**src/rtl/uart_tx.sv**
```systemverilog
// Buffered 8N1 UART transmitter.
// A byte FIFO accepts bytes from the core through a valid/ready handshake.
// A frame FSM pops one byte per frame and shifts it out LSB first as start, 8 data and stop bits.
module uart_tx #(
    parameter int unsigned CLKS_PER_BIT = 868,
    parameter int unsigned FIFO_DEPTH   = 4
) (
    input  logic       clk,
    input  logic       rst_n,
    input  logic [7:0] tx_byte,
    input  logic       tx_byte_valid,
    output logic       tx_byte_ready,
    output logic       tx_serial,
    output logic       tx_busy
);

    localparam int unsigned PTR_W  = $clog2(FIFO_DEPTH);
    localparam int unsigned CNT_W  = PTR_W + 1;
    localparam int unsigned CLK_W  = 32;
    localparam int unsigned DATA_W = 8;

    localparam logic [CLK_W-1:0] CLK_LAST = CLK_W'(CLKS_PER_BIT - 1);
    localparam logic [CNT_W-1:0] CNT_FULL = CNT_W'(FIFO_DEPTH);
    localparam logic [2:0]       BIT_LAST = 3'(DATA_W - 1);

    typedef enum logic [1:0] {
        ST_IDLE  = 2'd0,
        ST_START = 2'd1,
        ST_DATA  = 2'd2,
        ST_STOP  = 2'd3
    } state_e;

    // FIFO storage and bookkeeping
    logic [DATA_W-1:0] mem_q [FIFO_DEPTH];
    logic [PTR_W-1:0]  wr_ptr_q, wr_ptr_d;
    logic [PTR_W-1:0]  rd_ptr_q, rd_ptr_d;
    logic [CNT_W-1:0]  count_q,  count_d;

    // Frame engine state
    state_e            state_q;
    logic [DATA_W-1:0] shift_q;
    logic [2:0]        bit_idx_q;
    logic [CLK_W-1:0]  clk_cnt_q;
    logic              tx_serial_q;

    logic push_c;
    logic pop_c;
    logic bit_done_c;
    logic fifo_nonempty_c;

    // Handshake and frame-load decode from registered state only
    always_comb begin
        fifo_nonempty_c = (count_q != '0);
        bit_done_c      = (clk_cnt_q == CLK_LAST);
        push_c          = tx_byte_valid && (count_q != CNT_FULL);
        pop_c           = fifo_nonempty_c &&
                          ((state_q == ST_IDLE) || ((state_q == ST_STOP) && bit_done_c));
    end

    // FIFO pointer and occupancy next-state
    always_comb begin
        wr_ptr_d = wr_ptr_q;
        rd_ptr_d = rd_ptr_q;
        count_d  = count_q;
        if (push_c) begin
            wr_ptr_d = wr_ptr_q + PTR_W'(1);
        end
        if (pop_c) begin
            rd_ptr_d = rd_ptr_q + PTR_W'(1);
        end
        case ({push_c, pop_c})
            2'b10:   count_d = count_q + CNT_W'(1);
            2'b01:   count_d = count_q - CNT_W'(1);
            default: count_d = count_q;
        endcase
    end

    // FIFO pointer and occupancy registers
    always_ff @(posedge clk or negedge rst_n) begin
        if (!rst_n) begin
            wr_ptr_q <= '0;
            rd_ptr_q <= '0;
            count_q  <= '0;
        end else begin
            wr_ptr_q <= wr_ptr_d;
            rd_ptr_q <= rd_ptr_d;
            count_q  <= count_d;
        end
    end

    // FIFO data array; contents are don't-care until written, so no reset
    always_ff @(posedge clk) begin
        if (push_c) begin
            mem_q[wr_ptr_q] <= tx_byte;
        end
    end

    // Frame FSM: start bit, eight data bits LSB first, stop bit, back-to-back when more data waits
    always_ff @(posedge clk or negedge rst_n) begin
        if (!rst_n) begin
            state_q     <= ST_IDLE;
            shift_q     <= '0;
            bit_idx_q   <= '0;
            clk_cnt_q   <= '0;
            tx_serial_q <= 1'b1;
        end else begin
            case (state_q)
                ST_IDLE: begin
                    tx_serial_q <= 1'b1;
                    clk_cnt_q   <= '0;
                    if (pop_c) begin
                        shift_q     <= mem_q[rd_ptr_q];
                        bit_idx_q   <= '0;
                        tx_serial_q <= 1'b0;
                        state_q     <= ST_START;
                    end
                end
                ST_START: begin
                    if (bit_done_c) begin
                        clk_cnt_q   <= '0;
                        tx_serial_q <= shift_q[0];
                        state_q     <= ST_DATA;
                    end else begin
                        clk_cnt_q <= clk_cnt_q + CLK_W'(1);
                    end
                end
                ST_DATA: begin
                    if (bit_done_c) begin
                        clk_cnt_q <= '0;
                        if (bit_idx_q == BIT_LAST) begin
                            tx_serial_q <= 1'b1;
                            state_q     <= ST_STOP;
                        end else begin
                            // Next bit sits at position 1 before the shift lands
                            bit_idx_q   <= bit_idx_q + 3'd1;
                            shift_q     <= {1'b0, shift_q[DATA_W-1:1]};
                            tx_serial_q <= shift_q[1];
                        end
                    end else begin
                        clk_cnt_q <= clk_cnt_q + CLK_W'(1);
                    end
                end
                ST_STOP: begin
                    if (bit_done_c) begin
                        clk_cnt_q <= '0;
                        if (pop_c) begin
                            shift_q     <= mem_q[rd_ptr_q];
                            bit_idx_q   <= '0;
                            tx_serial_q <= 1'b0;
                            state_q     <= ST_START;
                        end else begin
                            tx_serial_q <= 1'b1;
                            state_q     <= ST_IDLE;
                        end
                    end else begin
                        clk_cnt_q <= clk_cnt_q + CLK_W'(1);
                    end
                end
                default: begin
                    clk_cnt_q   <= '0;
                    tx_serial_q <= 1'b1;
                    state_q     <= ST_IDLE;
                end
            endcase
        end
    end

    // Output drive
    assign tx_serial     = tx_serial_q;
    assign tx_byte_ready = (count_q != CNT_FULL);
    assign tx_busy       = (state_q != ST_IDLE) || fifo_nonempty_c;

endmodule
```
**config.mk**
```make
export PLATFORM = asap7
export DESIGN_NAME = uart_tx
export DESIGN_NICKNAME = d
export VERILOG_FILES = /design/src/rtl/uart_tx.sv
export SDC_FILE = /design/constraint.sdc
export NUM_CORES = 1
export LEC_CHECK = 0
export ABC_AREA = 1
export BUFFER_PORTS_ARGS = -buffer_cell BUFx2_ASAP7_75t_R
export CAP_MARGIN = 10
export CORE_UTILIZATION = 35
export CORNER = BC
export DETAILED_ROUTE_END_ITERATION = 12
export PLACE_DENSITY = 0.52
export SLEW_MARGIN = 10
export SYNTH_ARGS = -nofsm -noshare
export SYNTH_HDL_FRONTEND = slang
export SYNTH_SLANG_ARGS = --single-unit
```
**constraint.sdc**
```tcl
# times in ps, capacitances in fF
create_clock -name clk -period 195 [get_ports clk]
set_input_delay 39 -clock clk [delete_from_list [all_inputs] [get_ports clk]]
set_output_delay 39 -clock clk [all_outputs]
set_load 5 [all_outputs]
```
**asap7_excerpts/config.mk**
```make
# Excerpt of asap7/config.mk
# The design's config.mk overrides what is set with ?=.
export DONT_USE_CELLS          = *x1p*_ASAP7* *xp*_ASAP7*
export DONT_USE_CELLS          += SDF* ICG*
export MIN_ROUTING_LAYER       ?= M2
export MIN_CLK_ROUTING_LAYER   ?= M4
export MAX_ROUTING_LAYER       ?= M7
```
**asap7_excerpts/tech.lef**
```lef
# Excerpt of asap7/lef/asap7_tech_1x_201209.lef
LAYER M1
  TYPE ROUTING ;
  DIRECTION VERTICAL ;
  PITCH 0.036 ;
  WIDTH 0.018 ;
END M1
LAYER M2
  TYPE ROUTING ;
  DIRECTION HORIZONTAL ;
  WIDTH 0.018 ;
  PITCH 0.045 0.036 ;
END M2
LAYER M3
  TYPE ROUTING ;
  DIRECTION VERTICAL ;
  PITCH 0.036 ;
  WIDTH 0.018 ;
END M3
LAYER M4
  TYPE ROUTING ;
  DIRECTION HORIZONTAL ;
  PITCH 0.048 ;
  WIDTH 0.024 ;
END M4
LAYER M5
  TYPE ROUTING ;
  DIRECTION VERTICAL ;
  PITCH 0.048 ;
  WIDTH 0.024 ;
END M5
LAYER M6
  TYPE ROUTING ;
  DIRECTION HORIZONTAL ;
  PITCH 0.064 ;
  WIDTH 0.032 ;
END M6
LAYER M7
  TYPE ROUTING ;
  DIRECTION VERTICAL ;
  PITCH 0.064 ;
  WIDTH 0.032 ;
  TYPE ROUTING ;
  DIRECTION VERTICAL ;
END M7
# Excerpt of asap7/lef/asap7sc7p5t_28_R_1x_220121a.lef
SITE asap7sc7p5t
  CLASS CORE ;
  SIZE 0.054 BY 0.270 ;
END asap7sc7p5t
```
**asap7_excerpts/setRC.tcl**
```tcl
# Excerpt of asap7/setRC.tcl
# kohm/um and fF/um, for estimates until the routed wires are extracted.
set_layer_rc -layer M2 -resistance 4.62311E-02 -capacitance 1.84542E-01
set_layer_rc -layer M3 -resistance 3.63251E-02 -capacitance 1.53955E-01
set_layer_rc -layer M4 -resistance 2.03083E-02 -capacitance 1.89434E-01
set_layer_rc -layer M5 -resistance 1.93005E-02 -capacitance 1.71593E-01
set_layer_rc -layer M6 -resistance 1.18619E-02 -capacitance 1.76146E-01
set_layer_rc -layer M7 -resistance 1.25311E-02 -capacitance 1.47030E-01
set_wire_rc -signal -resistance 3.23151E-02 -capacitance 1.73323E-01
set_wire_rc -clock -resistance 5.13971E-02 -capacitance 1.44549E-01
```
**asap7_excerpts/cells.lib**
```liberty
/* Excerpt of the cell library that the flow read, with its values unchanged. Cells: for some kinds
   of gate, the type with the most total area after synthesis of run 1. It also covers part of the
   worst setup path after synthesis of run 1. Delay tables are given for some arcs of that path, cut
   to the rows and columns near its slews and loads. Of an arc's conditions, only those that set its
   delay on the path are kept. The other tables are samples, cut to their first index points. Units
   and nominal conditions, the same in each file, are given once. Other cells, attributes and tables
   are omitted. */
/* asap7/lib/NLDM/asap7sc7p5t_AO_RVT_FF_nldm_211120.lib.gz */
library (asap7sc7p5t_AO_RVT_FF_nldm_211120) {
  delay_model : table_lookup;
  capacitive_load_unit (1,ff);
  leakage_power_unit : "1pW";
  time_unit : "1ps";
  voltage_unit : "1V";
  nom_temperature : 0;
  nom_voltage : 0.77;
  operating_conditions (PVT_0P77V_0C) {
    process : 1;
    temperature : 0;
    voltage : 0.77;
  }
  lu_table_template (delay_template_7x7_x1) {
    variable_1 : input_net_transition;
    variable_2 : total_output_net_capacitance;
  }
  power_lut_template (power_template_7x7_x1) {
    variable_1 : input_transition_time;
    variable_2 : total_output_net_capacitance;
  }
  cell (AO21x1_ASAP7_75t_R) {
    area : 0.08748;
    leakage_power () {
      value : 82.0151;
    }
    pin (Y) {
      direction : output;
      function : "(A1 * A2) + (B)";
      max_capacitance : 46.08;
      internal_power () {
        related_pin : "B";
        when : "(!A1 * !A2)";
        rise_power (power_template_7x7_x1) {
          index_1 ("5, 10, 20");
          index_2 ("0.72, 1.44, 2.88");
          values ( \
            "0.124563, 0.130423, 0.135505", \
            "0.118582, 0.123404, 0.128664", \
            "0.11508, 0.119451, 0.125006" \
          );
        }
      }
    }
    pin (A1) {
      direction : input;
      capacitance : 0.620008;
    }
    pin (A2) {
      direction : input;
      capacitance : 0.634173;
    }
    pin (B) {
      direction : input;
      capacitance : 0.634463;
    }
  }
  cell (AOI21x1_ASAP7_75t_R) {
    area : 0.11664;
    pin (Y) {
      direction : output;
      function : "(!A1 * !B) + (!A2 * !B)";
      max_capacitance : 23.04;
      timing () {
        related_pin : "A2";
        timing_sense : negative_unate;
        timing_type : combinational;
        cell_rise (delay_template_7x7_x1) {
          index_1 ("10, 20");
          index_2 ("2.88, 5.76");
          values ( \
            "14.3608, 21.6687", \
            "16.7629, 24.143" \
          );
        }
      }
    }
    pin (A1) {
      direction : input;
      capacitance : 1.23979;
    }
    pin (A2) {
      direction : input;
      capacitance : 1.08977;
    }
    pin (B) {
      direction : input;
      capacitance : 1.24162;
    }
  }
}
/* asap7/lib/NLDM/asap7sc7p5t_INVBUF_RVT_FF_nldm_220122.lib.gz */
library (asap7sc7p5t_INVBUF_RVT_FF_nldm_211120) {
  lu_table_template (delay_template_7x7_x1) {
    variable_1 : input_net_transition;
    variable_2 : total_output_net_capacitance;
  }
  cell (BUFx6f_ASAP7_75t_R) {
    area : 0.1458;
    pin (Y) {
      direction : output;
      function : "A";
      max_capacitance : 184.32;
      timing () {
        related_pin : "A";
        timing_sense : positive_unate;
        timing_type : combinational;
        cell_rise (delay_template_7x7_x1) {
          index_1 ("5, 10, 20, 40");
          index_2 ("11.52, 23.04");
          values ( \
            "15.8158, 21.211", \
            "17.3573, 22.7503", \
            "19.9247, 25.3504", \
            "23.5191, 28.9429" \
          );
        }
      }
    }
    pin (A) {
      direction : input;
      capacitance : 1.33316;
    }
  }
}
/* asap7/lib/NLDM/asap7sc7p5t_OA_RVT_FF_nldm_211120.lib.gz */
library (asap7sc7p5t_OA_RVT_FF_nldm_211120) {
  lu_table_template (delay_template_7x7_x1) {
    variable_1 : input_net_transition;
    variable_2 : total_output_net_capacitance;
  }
  cell (OAI21x1_ASAP7_75t_R) {
    area : 0.11664;
    pin (Y) {
      direction : output;
      function : "(!A1 * !A2) + (!B)";
      max_capacitance : 46.08;
      timing () {
        related_pin : "B";
        timing_sense : negative_unate;
        timing_type : combinational;
        when : "(!A1 * A2)";
        cell_rise (delay_template_7x7_x1) {
          index_1 ("10, 20");
          index_2 ("0.72, 1.44");
          values ( \
            "5.77036, 7.0775", \
            "7.50921, 9.28714" \
          );
        }
      }
    }
    pin (A1) {
      direction : input;
      capacitance : 1.23921;
    }
    pin (A2) {
      direction : input;
      capacitance : 1.07892;
    }
    pin (B) {
      direction : input;
      capacitance : 1.37889;
    }
  }
}
/* asap7/lib/NLDM/asap7sc7p5t_SIMPLE_RVT_FF_nldm_211120.lib.gz */
library (asap7sc7p5t_SIMPLE_RVT_FF_nldm_250407) {
  lu_table_template (delay_template_7x7) {
    variable_1 : input_net_transition;
    variable_2 : total_output_net_capacitance;
  }
  cell (NAND2x1_ASAP7_75t_R) {
    area : 0.08748;
    pin (Y) {
      direction : output;
      function : "(!A) + (!B)";
      max_capacitance : 46.08;
      timing () {
        related_pin : "A";
        timing_sense : negative_unate;
        timing_type : combinational;
        cell_rise (delay_template_7x7) {
          index_1 ("5, 10, 20, 40, 80");
          index_2 ("0.72, 1.44, 2.88, 5.76");
          values ( \
            "7.75494, 9.7572, 13.6493, 21.2951", \
            "9.39398, 11.4082, 15.3268, 23.0008", \
            "12.2943, 14.6909, 18.764, 26.4519", \
            "16.4925, 19.5726, 24.8797, 33.49", \
            "22.6271, 26.6672, 33.6571, 44.9163" \
          );
        }
      }
    }
    pin (A) {
      direction : input;
      capacitance : 1.07898;
    }
    pin (B) {
      direction : input;
      capacitance : 1.08055;
    }
  }
  cell (NOR2x1_ASAP7_75t_R) {
    area : 0.08748;
    cell_leakage_power : 45.8729;
    leakage_power () {
      value : 45.8729;
    }
    pin (Y) {
      direction : output;
      function : "(!A * !B)";
      max_capacitance : 46.08;
      timing () {
        related_pin : "A";
        timing_sense : negative_unate;
        timing_type : combinational;
        cell_fall (delay_template_7x7) {
          index_1 ("20, 40");
          index_2 ("0.72, 1.44");
          values ( \
            "10.7685, 13.0528", \
            "13.8616, 16.8677" \
          );
        }
      }
    }
    pin (A) {
      direction : input;
      capacitance : 1.08944;
    }
    pin (B) {
      direction : input;
      capacitance : 1.10419;
    }
  }
}
/* asap7/lib/NLDM/asap7sc7p5t_SEQ_RVT_FF_nldm_220123.lib */
library (asap7sc7p5t_SEQ_RVT_FF_nldm_220123) {
  lu_table_template (delay_template_7x7) {
    variable_1 : input_net_transition;
    variable_2 : total_output_net_capacitance;
  }
  power_lut_template (passive_power_template_7x1) {
    variable_1 : input_transition_time;
  }
  cell (DFFASRHQNx1_ASAP7_75t_R) {
    area : 0.37908;
    leakage_power () {
      value : 190.671;
    }
    pin (QN) {
      direction : output;
      function : "IQN";
      max_capacitance : 46.08;
      timing () {
        related_pin : "CLK";
        timing_sense : non_unate;
        timing_type : rising_edge;
        cell_fall (delay_template_7x7) {
          index_1 ("5, 10");
          index_2 ("1.44, 2.88, 5.76");
          values ( \
            "40.4407, 46.7566, 56.3899", \
            "41.9779, 48.2945, 57.9249" \
          );
        }
      }
    }
    pin (CLK) {
      direction : input;
      capacitance : 0.503152;
      internal_power () {
        when : "(!D * !RESETN * !SETN * !QN)";
        rise_power (passive_power_template_7x1) {
          index_1 ("5, 10");
          values ( \
            "0.3345, 0.32966" \
          );
        }
      }
    }
    pin (D) {
      direction : input;
      capacitance : 0.623429;
    }
    pin (RESETN) {
      direction : input;
      capacitance : 0.802909;
    }
    pin (SETN) {
      direction : input;
      capacitance : 1.16446;
    }
    ff (IQN,IQNN) {
      clear : "!SETN";
      clocked_on : "CLK";
      next_state : "!D";
      preset : "!RESETN";
    }
  }
}
```
== Cells and area after synthesis of run 1, for the excerpt's cell types ==
{| class="wikitable"
|+ Instances and area
! cell type !! count !! area of all instances (um^2)
|-
| DFFASRHQNx1 || 53 || 20.091
|-
| AO21x1 || 69 || 6.036
|-
| NOR2x1 || 60 || 5.249
|-
| NAND2x1 || 59 || 5.161
|-
| OAI21x1 || 33 || 3.849
|-
| AOI21x1 || 14 || 1.633
|-
| BUFx6f || 5 || 0.729
|-
| other types (27) || 231 || 27.673
|-
| all cells || 524 || 70.421
|}

== Cell delays on the worst setup path before layout of run 1 ==
OpenSTA, ideal clock, no wires.

* Kind: reg-to-reg
* Launch clock arrival: 0.0 ps

{| class="wikitable"
|+ Arc by arc
! cell type !! timing arc !! edge in and out !! input transition (ps) !! fanout !! load (fF) !! arc delay (ps) !! output arrival (ps)
|-
| DFFASRHQNx1 || CLK -> QN || rise -> fall || 0.0 || 5 || 5.11 || 52.7 || 52.7
|-
| NAND2x1 || A -> Y || fall -> rise || 37.4 || 2 || 1.74 || 20.0 || 72.7
|-
| NOR2x1 || A -> Y || rise -> fall || 22.4 || 1 || 1.05 || 12.2 || 84.9
|-
| NAND2x1 || A -> Y || fall -> rise || 13.1 || 1 || 1.10 || 11.4 || 96.3
|-
| NOR2x1 || B -> Y || rise -> fall || 13.1 || 3 || 2.35 || 12.2 || 108.5
|-
| AOI21x1 || A2 -> Y || fall -> rise || 16.9 || 3 || 3.93 || 18.7 || 127.2
|-
| NOR2x2 || B -> Y || rise -> fall || 32.1 || 5 || 6.01 || 18.7 || 145.9
|-
| NOR2x2 || B -> Y || fall -> rise || 22.5 || 2 || 2.57 || 11.8 || 157.7
|-
| BUFx6f || A -> Y || rise -> rise || 15.1 || 10 || 12.39 || 19.1 || 176.8
|-
| OAI21x1 || A1 -> Y || rise -> fall || 15.9 || 1 || 1.38 || 8.8 || 185.6
|-
| OAI21x1 || B -> Y || fall -> rise || 15.0 || 1 || 0.62 || 6.4 || 192.1
|}

* Arrival: 192.1 ps
* Data required time: 179.9 ps
* Slack: -12.2 ps

==> results.json, run 1 <==
{
  "period_minus_slack_ps": 213,
  "htreeDepth": 3,
  "die_area_sq_um": 262,
  "dp_slack_ps": -10.8,
  "vias": 4927,
  "area_growth_pct": 26.1,
  "startpoint_type": "flip-flop",
  "firstDrtPassIters": 3,
  "dp_hpwl_um": 968,
  "fin_nets": 700,
  "ff2ff_setup_slack_ps": -12,
  "antenna_cells": 0,
  "finalSetupViolations": 29,
  "finClkSkew_ps": 5.73,
  "gr-usage-all-layers": 0.0639,
  "worst_hold_slack_ps": 2.94,
  "cts_tree": "built",
  "setup_ws_ps": -18.2,
  "fp.coreArea_sq_um": 199,
  "finalPower_mw": 2.06,
  "wirelength_m2_um": 605,
  "required_ps": 156,
  "final_cell_mix": "BUFx3 (86), AO21x1 (69), NOR2x1 (58), NAND2x1 (55)",
  "p_per_area_nw_per_um2": 23200,
  "place_inst": 748,
  "cts_made_buffers": 9,
  "rows": 52,
  "crit_top_cell": "BUFx6f",
  "crit_type": "reg -> out",
  "utilization": 0.447,
  "leakage_nw": 57.2,
  "cp_slowest_stage_delay_ps": 47,
  "multi_input_area_sq_um": 38.1,
  "cp_top_family": "flip-flops",
  "die_x_um": 16.2,
  "ys_seq_elements": 85,
  "final_common_cell": "BUFx3",
  "r2r-end": "shift_q[4]",
  "layout.cells.non_filler": 798,
  "endpoint_kind": "output port",
  "cts.clk_slew.worst_paths_ps": 25,
  "cts.path.max_buffers": 2,
  "clk_latency_ps": 51,
  "wl_m3_um": 721,
  "m4RoutedLength_um": 77,
  "cts.sinks": 85,
  "cts_root_buf": "BUFx4",
  "arrival_ps": 174,
  "peakVddDrop_uv": 5310,
  "max_freq_mhz": 4690,
  "pin_count": 14,
  "grt_pass1_wl_um": 2170,
  "tightest_slew_ps": 77.1,
  "fillers": 1026,
  "reg2reg_from": "clk_cnt_q[1]",
  "maxSlewHeadroom": 0.759,
  "crit_slowest_cell": "DFFASRHQNx1",
  "initial_core_util": 0.355,
  "maxCapViolCount": 0,
  "min_path_cells": 2,
  "route.detailed.drc": 0,
  "rsz0062_at_grt": "yes",
  "startpoint": "count_q[1]",
  "reg2regPathDepth": 9,
  "wirelength_um": 1430,
  "slew_viol_final": 0,
  "grt_overflow": 0,
  "crit_end": "tx_busy",
  "seq_area_frac_synth": 0.418,
  "io_buffer_count": 13,
  "worst-path-stages": 5,
  "die_y_um": 16.2,
  "status": "finished with violations",
  "critPathMaxFanout": 2,
  "syn_area_per_cell_sq_um": 0.134,
  "wl_per_cell_um": 1.79,
  "netlist_area_sq_um": 70.4,
  "highest_layer": "M5",
  "drt-vias-per-instance": 6.17,
  "min-delay-path-class": "in -> reg",
  "hold_violations": 0,
  "synthArstFlopShare": 0.624,
  "drtIter0Drc": 114,
  "synth_cell_types": 34,
  "final_layout_size_suffix_gt1_frac": 0.341,
  "syn_inst": 524,
  "crit_buf_inv": 3,
  "path_cells": "BUFx3, AND3x4, BUFx6f, NAND2x2, BUFx6f",
  "gp_congestion": 0.573,
  "ant_nets": 0,
  "ys.flop_type": "DFFASRHQNx1",
  "seqCellArea_sq_um": 29.4,
  "yosys_warnings": 1,
  "timing.final.crit_share": 1.09,
  "violations": "negative setup slack",
  "grt_max_degree": 39,
  "grt_pass1_vias": 4455
}
[cells by family (layout without fill, tap and decap cells)]
| group | count (synthesis) | count (layout) | synth area share |
|---|---|---|---|
| AO/OA/AOI/OAI | 143 | 143 | 0.204 |
| XOR/XNOR | 8 | 8 | 0.0184 |
| buffers and inverters | 78 | 191 | 0.0646 |
| flip-flops | 85 | 85 | 0.418 |
| other | 1 | 53 | 0.000621 |
| AND/OR/NAND/NOR | 209 | 214 | 0.295 |
[worst reg2reg max path, stage delays in order, from the launching register on]
cell,delay [ps]
DFFASRHQNx1,52
NOR2x2,19
BUFx3,17
NAND2x1,7
NOR2x1,9
NAND2x1,10
OR3x1,26
AOI21x1,21
NAND2x2,19
OAI21x1,15
[worst min-delay path by stage]
stage                      from          end  slack [ps]
floorplan                 rst_n    tx_serial          13
global placement    mem_q[2][4]  mem_q[2][4]          44
detailed placement  mem_q[2][4]  mem_q[2][4]          44
CTS                  tx_byte[0]  mem_q[1][0]           2
global route         tx_byte[2]  mem_q[3][2]         0.2
finish               tx_byte[0]  mem_q[1][0]           3
[area by class of cell]
| class | instances | area share |
|---|---|---|
| clock buffers | 10 | 0.0112 |
| clock inverters | 6 | 0.0141 |
| inverters | 60 | 0.0319 |
| multi-input cells | 365 | 0.429 |
| flip-flops and latches | 85 | 0.331 |
| well taps | 104 | 0.0341 |
| tie cells | 53 | 0.0261 |
| repair buffers | 115 | 0.122 |
[metal layers]
metal,track usage,up-vias
M7,0,-
M6,0,0
M5,0.0161,0
M4,0.0161,22
M3,0.128,165
M2,0.151,2757
M1,-,1983
[cell usage after synthesis (3+ instances only)]
library cell	n	area (sq um)
AND2x2	11	0.962
AND2x4	6	0.875
AND3x1	27	2.36
AND4x1	4	0.408
AO21x1	69	6.04
AOI21x1	14	1.63
BUFx2	6	0.437
BUFx3	5	0.437
BUFx6f	5	0.729
DFFASRHQNx1	53	20.1
DFFHQNx1	32	9.33
INVx1	55	2.41
INVx2	4	0.233
NAND2x1	59	5.16
NAND2x2	14	2.04
NAND3x1	3	0.481
NOR2x1	60	5.25
NOR2x2	12	1.75
OA21x2	24	2.45
OAI21x1	33	3.85
OR4x1	5	0.510
XOR2x2	6	0.962
[power by group]
group	switching [mW]	internal [mW]	leakage, nW	total, mW
combinational	0.355	0.412	45.4	0.767
clock	0.273	0.147	1.28	0.420
sequential	0.102	0.772	10.5	0.874
total	0.730	1.33	57.2	2.06
[sequential cells by signal (all words and copies together), names as in the netlist]
register / count
wr_ptr_q: 2
clk_cnt_q: 32
shift_q: 8
mem_q: 32
bit_idx_q: 3
state_q: 2
rd_ptr_q: 2
tx_serial: 1
count_q: 3
[stage by stage]
stage                     instance area (sq um)  TNS (ps)
after floorplan                            72.9      -133
after global placement                     81.7      -105
after CTS                                  86.8      -195
after global routing                       88.8      -377
after detailed placement                   81.7      -143
final                                      88.8      -176
[what timing repair did]
item / 4_1_cts / 5_1_grt
pin swaps: 38 / 26
gates cloned: 2 / 4
hold buffers: 1 / 0
endpoints found under the hold margin: 14 / 0
setup endpoints to repair: 34 / 75
setup buffers: 16 / 13
gates resized for setup: 28 / 16
Note: power is estimated with default switching activity, not from simulation.
==> inputs of run 2 (changes only) <==
--- a/config.mk
+++ b/config.mk
@@ -6,12 +6,15 @@
 export NUM_CORES = 1
 export LEC_CHECK = 0
 export ABC_AREA = 1
+export ABC_CLOCK_PERIOD_IN_PS = 195
 export BUFFER_PORTS_ARGS = -buffer_cell BUFx2_ASAP7_75t_R
 export CAP_MARGIN = 10
+export CELL_PAD_IN_SITES_DETAIL_PLACEMENT = 0
+export CELL_PAD_IN_SITES_GLOBAL_PLACEMENT = 2
 export CORE_UTILIZATION = 35
 export CORNER = BC
 export DETAILED_ROUTE_END_ITERATION = 12
-export PLACE_DENSITY = 0.52
+export PLACE_DENSITY = 0.7
 export SLEW_MARGIN = 10
 export SYNTH_ARGS = -nofsm -noshare
 export SYNTH_HDL_FRONTEND = slang
==> results.json, run 2 (synthesis results as in run 1) <==
{
  "initial_core_util": 0.355,
  "cts_made_buffers": 9,
  "clk_latency_ps": 49,
  "route.detailed.drc": 0,
  "maxSlewHeadroom": 0.765,
  "startpoint_type": "flip-flop",
  "multi_input_area_sq_um": 37.1,
  "seqCellArea_sq_um": 29.4,
  "wirelength_um": 1380,
  "fin_nets": 695,
  "gp_congestion": 0.554,
  "top_regs": "clk_cnt_q: 32 flops, mem_q: 32 flops, shift_q: 8 flops",
  "wl_per_cell_um": 1.74,
  "dpl_cell_area_sq_um": 82.3,
  "firstDrtPassIters": 3,
  "crit_type": "reg -> reg",
  "slew_viol_final": 0,
  "cts.path.max_buffers": 2,
  "power_frac_comb": 0.332,
  "fillers": 1042,
  "reg2reg_from": "clk_cnt_q[8]",
  "finalSetupViolations": 23,
  "min_path_cells": 2,
  "htreeDepth": 3,
  "dp_hpwl_um": 1000,
  "utilization": 0.439,
  "finClkSkew_ps": 3.63,
  "die_area_sq_um": 262,
  "grt_pass1_wl_um": 2190,
  "critPathMaxFanout": 4,
  "antenna_cells": 0,
  "grt_pass1_vias": 4545,
  "area_growth_pct": 23.9,
  "violations": "negative setup slack",
  "ant_nets": 0,
  "swShare": 0.317,
  "gr-usage-all-layers": 0.0644,
  "r2r-end": "count_q[0]",
  "worst_hold_slack_ps": 4.85,
  "whs_endpoint": "mem_q[1][7]",
  "cts.clk_slew.worst_paths_ps": 22,
  "cp_top_family": "simple AND/OR/NAND/NOR gates",
  "final_layout_size_suffix_gt1_frac": 0.318,
  "peakVddDrop_uv": 7800,
  "maxCapViolCount": 0,
  "internal_power_mw": 1.47,
  "path_cells": "NOR2x2, NAND2x2, INVx2, NAND2x1, NOR2x1, AOI21x1, BUFx3, OAI21x1, NAND2x1, XNOR2x2",
  "period_minus_slack_ps": 201,
  "grt_overflow": 0,
  "cp_slowest_stage_delay_ps": 51,
  "final_area_sq_um": 87.2,
  "vias": 4830,
  "pin_count": 14,
  "io_buffer_count": 13,
  "cts_root_buf": "BUFx4",
  "hold_start": "tx_byte[7]",
  "ff2ff_setup_slack_ps": -6,
  "drt-vias-per-instance": 6.09,
  "min-delay-path-class": "in -> reg",
  "p_sw_mw": 0.679,
  "p_per_area_nw_per_um2": 24600,
  "fp.coreArea_sq_um": 199,
  "rsz0062_at_grt": "yes",
  "drtIter0Drc": 70,
  "crit_top_cell": "NAND2x1",
  "max_freq_mhz": 4970,
  "grt_max_degree": 27,
  "final_common_cell": "BUFx3",
  "endpoint_kind": "flip-flop",
  "timing.final.crit_share": 1.03,
  "cts_tree": "built",
  "status": "finished with violations",
  "crit_buf_inv": 2,
  "die_x_um": 16.2,
  "pwr-share-seq": 0.405,
  "reg2regPathDepth": 10,
  "leakage_nw": 56.4,
  "die_y_um": 16.2,
  "tightest_slew_ps": 75.2,
  "final_cell_mix": "BUFx3 (90), AO21x1 (68), NOR2x1 (62), NAND2x1 (56), INVx1 (54)",
  "setup_ws_ps": -6.38,
  "rows": 52,
  "hold_violations": 0,
  "clkPwrFrac": 0.263,
  "arrival_ps": 237,
  "required_ps": 231,
  "cts.sinks": 85,
  "crit_slowest_cell": "DFFASRHQNx1"
}
==> run 2: cell count changes in the layout (fill, tap and decap cells not counted), sizes merged <==
cell and change:
BUF +1, CKINVDC -3, INV -1, NAND2 -2
==> run 2: area by class of cell <==
type / instances / share of cell area
multi-input combinational: 363 / 0.425
sequential: 85 / 0.337
timing repair buffer: 112 / 0.117
tap: 104 / 0.0348
inverter: 60 / 0.0313
tie: 53 / 0.0266
clock buffer: 14 / 0.0259
clock inverter: 2 / 0.00234
==> run 2: layer usage <==
metal | routed length [um] | part of all wire | global-route usage | up-vias
M1 | - | - | - | 1972
M2 | 560 | 0.41 | 0.141 | 2736
M3 | 750 | 0.54 | 0.140 | 101
M4 | 45 | 0.033 | 0.0124 | 21
M5 | 23 | 0.017 | 0.0180 | 0
M6 | 0 | 0 | 0 | 0
M7 | 0 | 0 | 0 | -
==> run 2: stage by stage <==
stage               instances  total power, mW  worst slack, ps  TNS, ps
floorplan                 576             1.46            -9.78     -133
global placement          753             1.53            -7.39     -106
detailed placement        753             1.54            -9.73     -133
CTS                       781             2.12            -7.89     -113
global route              793             2.21            -13.4     -308
finish                    793             2.14            -6.38    -87.8
==> run 2: power groups by stage <==
stage / sequential, mW / combinational [mW] / clock, mW
floorplan: 0.895 / 0.562 / 0
global placement: 0.894 / 0.640 / 0
detailed placement: 0.894 / 0.646 / 0
CTS: 0.868 / 0.679 / 0.574
global route: 0.876 / 0.743 / 0.593
finish: 0.868 / 0.712 / 0.565
==> run 2: worst max path at each step <==
stage | from | end | slack, ps | cells past startpoint
after detailed placement | clk_cnt_q[9] | count_q[0] | -10 | 10
after floorplan | clk_cnt_q[6] | bit_idx_q[2] | -10 | 11
after CTS | clk_cnt_q[24] | count_q[0] | -8 | 9
after global placement | clk_cnt_q[8] | count_q[0] | -7 | 10
final | clk_cnt_q[8] | count_q[0] | -6 | 10
after global routing | clk_cnt_q[9] | shift_q[7] | -13 | 9
==> run 2: timing repair <==
action	in CTS	in global routing
pin swaps	27	17
gates resized for setup	7	4
endpoints found under the hold margin	13	0
setup buffers	10	10
cloned	1	2
endpoints found under the setup margin	32	53
hold buffers	1	0
==> inputs of run 3 (changes only) <==
--- a/config.mk
+++ b/config.mk
@@ -14,6 +14,7 @@
 export CORE_UTILIZATION = 35
 export CORNER = BC
 export DETAILED_ROUTE_END_ITERATION = 12
+export GPL_TIMING_DRIVEN = 0
 export PLACE_DENSITY = 0.7
 export SLEW_MARGIN = 10
 export SYNTH_ARGS = -nofsm -noshare
==> results.json, run 3 (synthesis results as in run 1) <==
{
  "m3_usage": 0.144,
  "antenna_cells": 0,
  "ctsHoldBuffers": 0,
  "period_minus_slack_ps": 212,
  "final_area_sq_um": 87.2,
  "leakage_nw": 57.3,
  "ff2ff_setup_slack_ps": -17,
  "arrival_ps": 248,
  "max_freq_mhz": 4710,
  "timing.final.crit_share": 1.09,
  "final_layout_size_suffix_gt1_frac": 0.334,
  "startpoint_type": "flip-flop",
  "finClkSkew_ps": 4.17,
  "path_cells": "NOR2x2, NAND2x2, INVx2, NAND2x1, NOR2x1, AOI21x1, NOR2x2, BUFx3, NAND2x1, XOR2x2",
  "finalSetupViolations": 26,
  "area_growth_pct": 23.9,
  "cp_slowest_stage_delay_ps": 54,
  "grt_util_m2": 0.146,
  "clk_latency_ps": 50,
  "top_regs": "clk_cnt_q: 32 flops, mem_q: 32 flops, shift_q: 8 flops",
  "dpl_cell_area_sq_um": 76.9,
  "crit_slowest_cell": "DFFASRHQNx1",
  "initial_core_util": 0.355,
  "status": "finished with violations",
  "slew_viol_final": 0,
  "setup_ws_ps": -17.3,
  "seqCellArea_sq_um": 29.4,
  "top_usage_layer": "M2",
  "final_cell_mix": "AO21x1 (69), BUFx3 (69), NOR2x1 (55), NAND2x1 (54)",
  "tns_ps": -283,
  "pin_count": 14,
  "route.detailed.drc": 0,
  "cts_made_buffers": 9,
  "htreeDepth": 3,
  "cts.clk_slew.worst_paths_ps": 22,
  "crit_type": "reg -> reg",
  "tightest_slew_ps": 196,
  "fp.coreArea_sq_um": 199,
  "peakVddDrop_uv": 6970,
  "die_area_sq_um": 262,
  "cts_tree": "built",
  "cts.path.max_buffers": 2,
  "min-delay-path-class": "in -> reg",
  "critPathMaxFanout": 4,
  "p_per_area_nw_per_um2": 23300,
  "maxCapViolCount": 0,
  "die_x_um": 16.2,
  "gp_congestion": 0.557,
  "wl_per_cell_um": 1.77,
  "grt_overflow": 0,
  "multi_input_area_sq_um": 37.8,
  "firstDrtPassIters": 3,
  "vias": 4758,
  "cts_root_buf": "BUFx4",
  "use_m4": 0.0133,
  "io_buffer_count": 13,
  "rsz0062_at_grt": "yes",
  "grt_max_degree": 54,
  "fillers": 1091,
  "drtIter0Drc": 53,
  "violations": "negative setup slack",
  "die_y_um": 16.2,
  "dp_hpwl_um": 955,
  "endpoint_kind": "flip-flop",
  "cp_top_family": "simple AND/OR/NAND/NOR gates",
  "wirelength_um": 1380,
  "drt-vias-per-instance": 6.09,
  "grt_pass1_wl_um": 2240,
  "grt_pass1_vias": 4531,
  "maxSlewHeadroom": 0.388,
  "ant_nets": 0,
  "required_ps": 231,
  "cts.sinks": 85,
  "crit_buf_inv": 2,
  "rows": 52,
  "hold_violations": 0,
  "fin_nets": 683,
  "gr-usage-all-layers": 0.0663
}
## run 3: path summary, 6_finish.rpt
check	startpoint	to	cells after the start
max	clk_cnt_q[5]	rd_ptr_q[1]	10
min	tx_byte[2]	mem_q[1][2]	2
max reg2reg	clk_cnt_q[5]	rd_ptr_q[1]	10
min reg2reg	shift_q[0]	shift_q[0]	3
max in group asynchronous	rst_n	tx_serial	1
min in group asynchronous	rst_n	clk_cnt_q[8]	1
## run 3: metrics by stage
step	hold WS, ps	utilization	power [mW]	setup slack (ps)	instances
floorplan	13.2	-	1.46	-9.78	576
CTS	2.46	0.421	2.03	-16.1	752
detailed placement	44.3	0.387	1.53	-31.8	693
finish	4.18	0.439	2.03	-17.3	781
global route	1.49	0.439	2.10	-24.9	781
global placement	44.4	0.387	1.52	-31.0	693
## run 3: what timing repair did
action,in CTS,in global routing
gates resized for setup,30,26
setup endpoints to repair,64,54
endpoints found under the hold margin,0,0
setup buffers,41,31
cloned,2,0
pin swaps,28,26
## run 3: area by class of cell
cell class,count,share of cell area
Clock inverter,5,0.00568
Inverter,60,0.0334
Buffer,16,0.0204
Tie cell,53,0.0266
Clock buffer,11,0.0169
Sequential cell,85,0.337
Timing Repair Buffer,87,0.0921
Tap cell,104,0.0348
Multi-Input combinational cell,360,0.433
## run 3: where the power goes
| group | switching [mW] | internal [mW] |
|---|---|---|
| clock network | 0.262 | 0.211 |
| registers | 0.114 | 0.772 |
| logic | 0.304 | 0.366 |
| total | 0.681 | 1.35 |
## run 3: layer usage
metal	wire, um	up-vias
M4	42	18
M2	573	2690
M3	746	107
M5	20	0
M7	0	-
M1	-	1943
M6	0	0
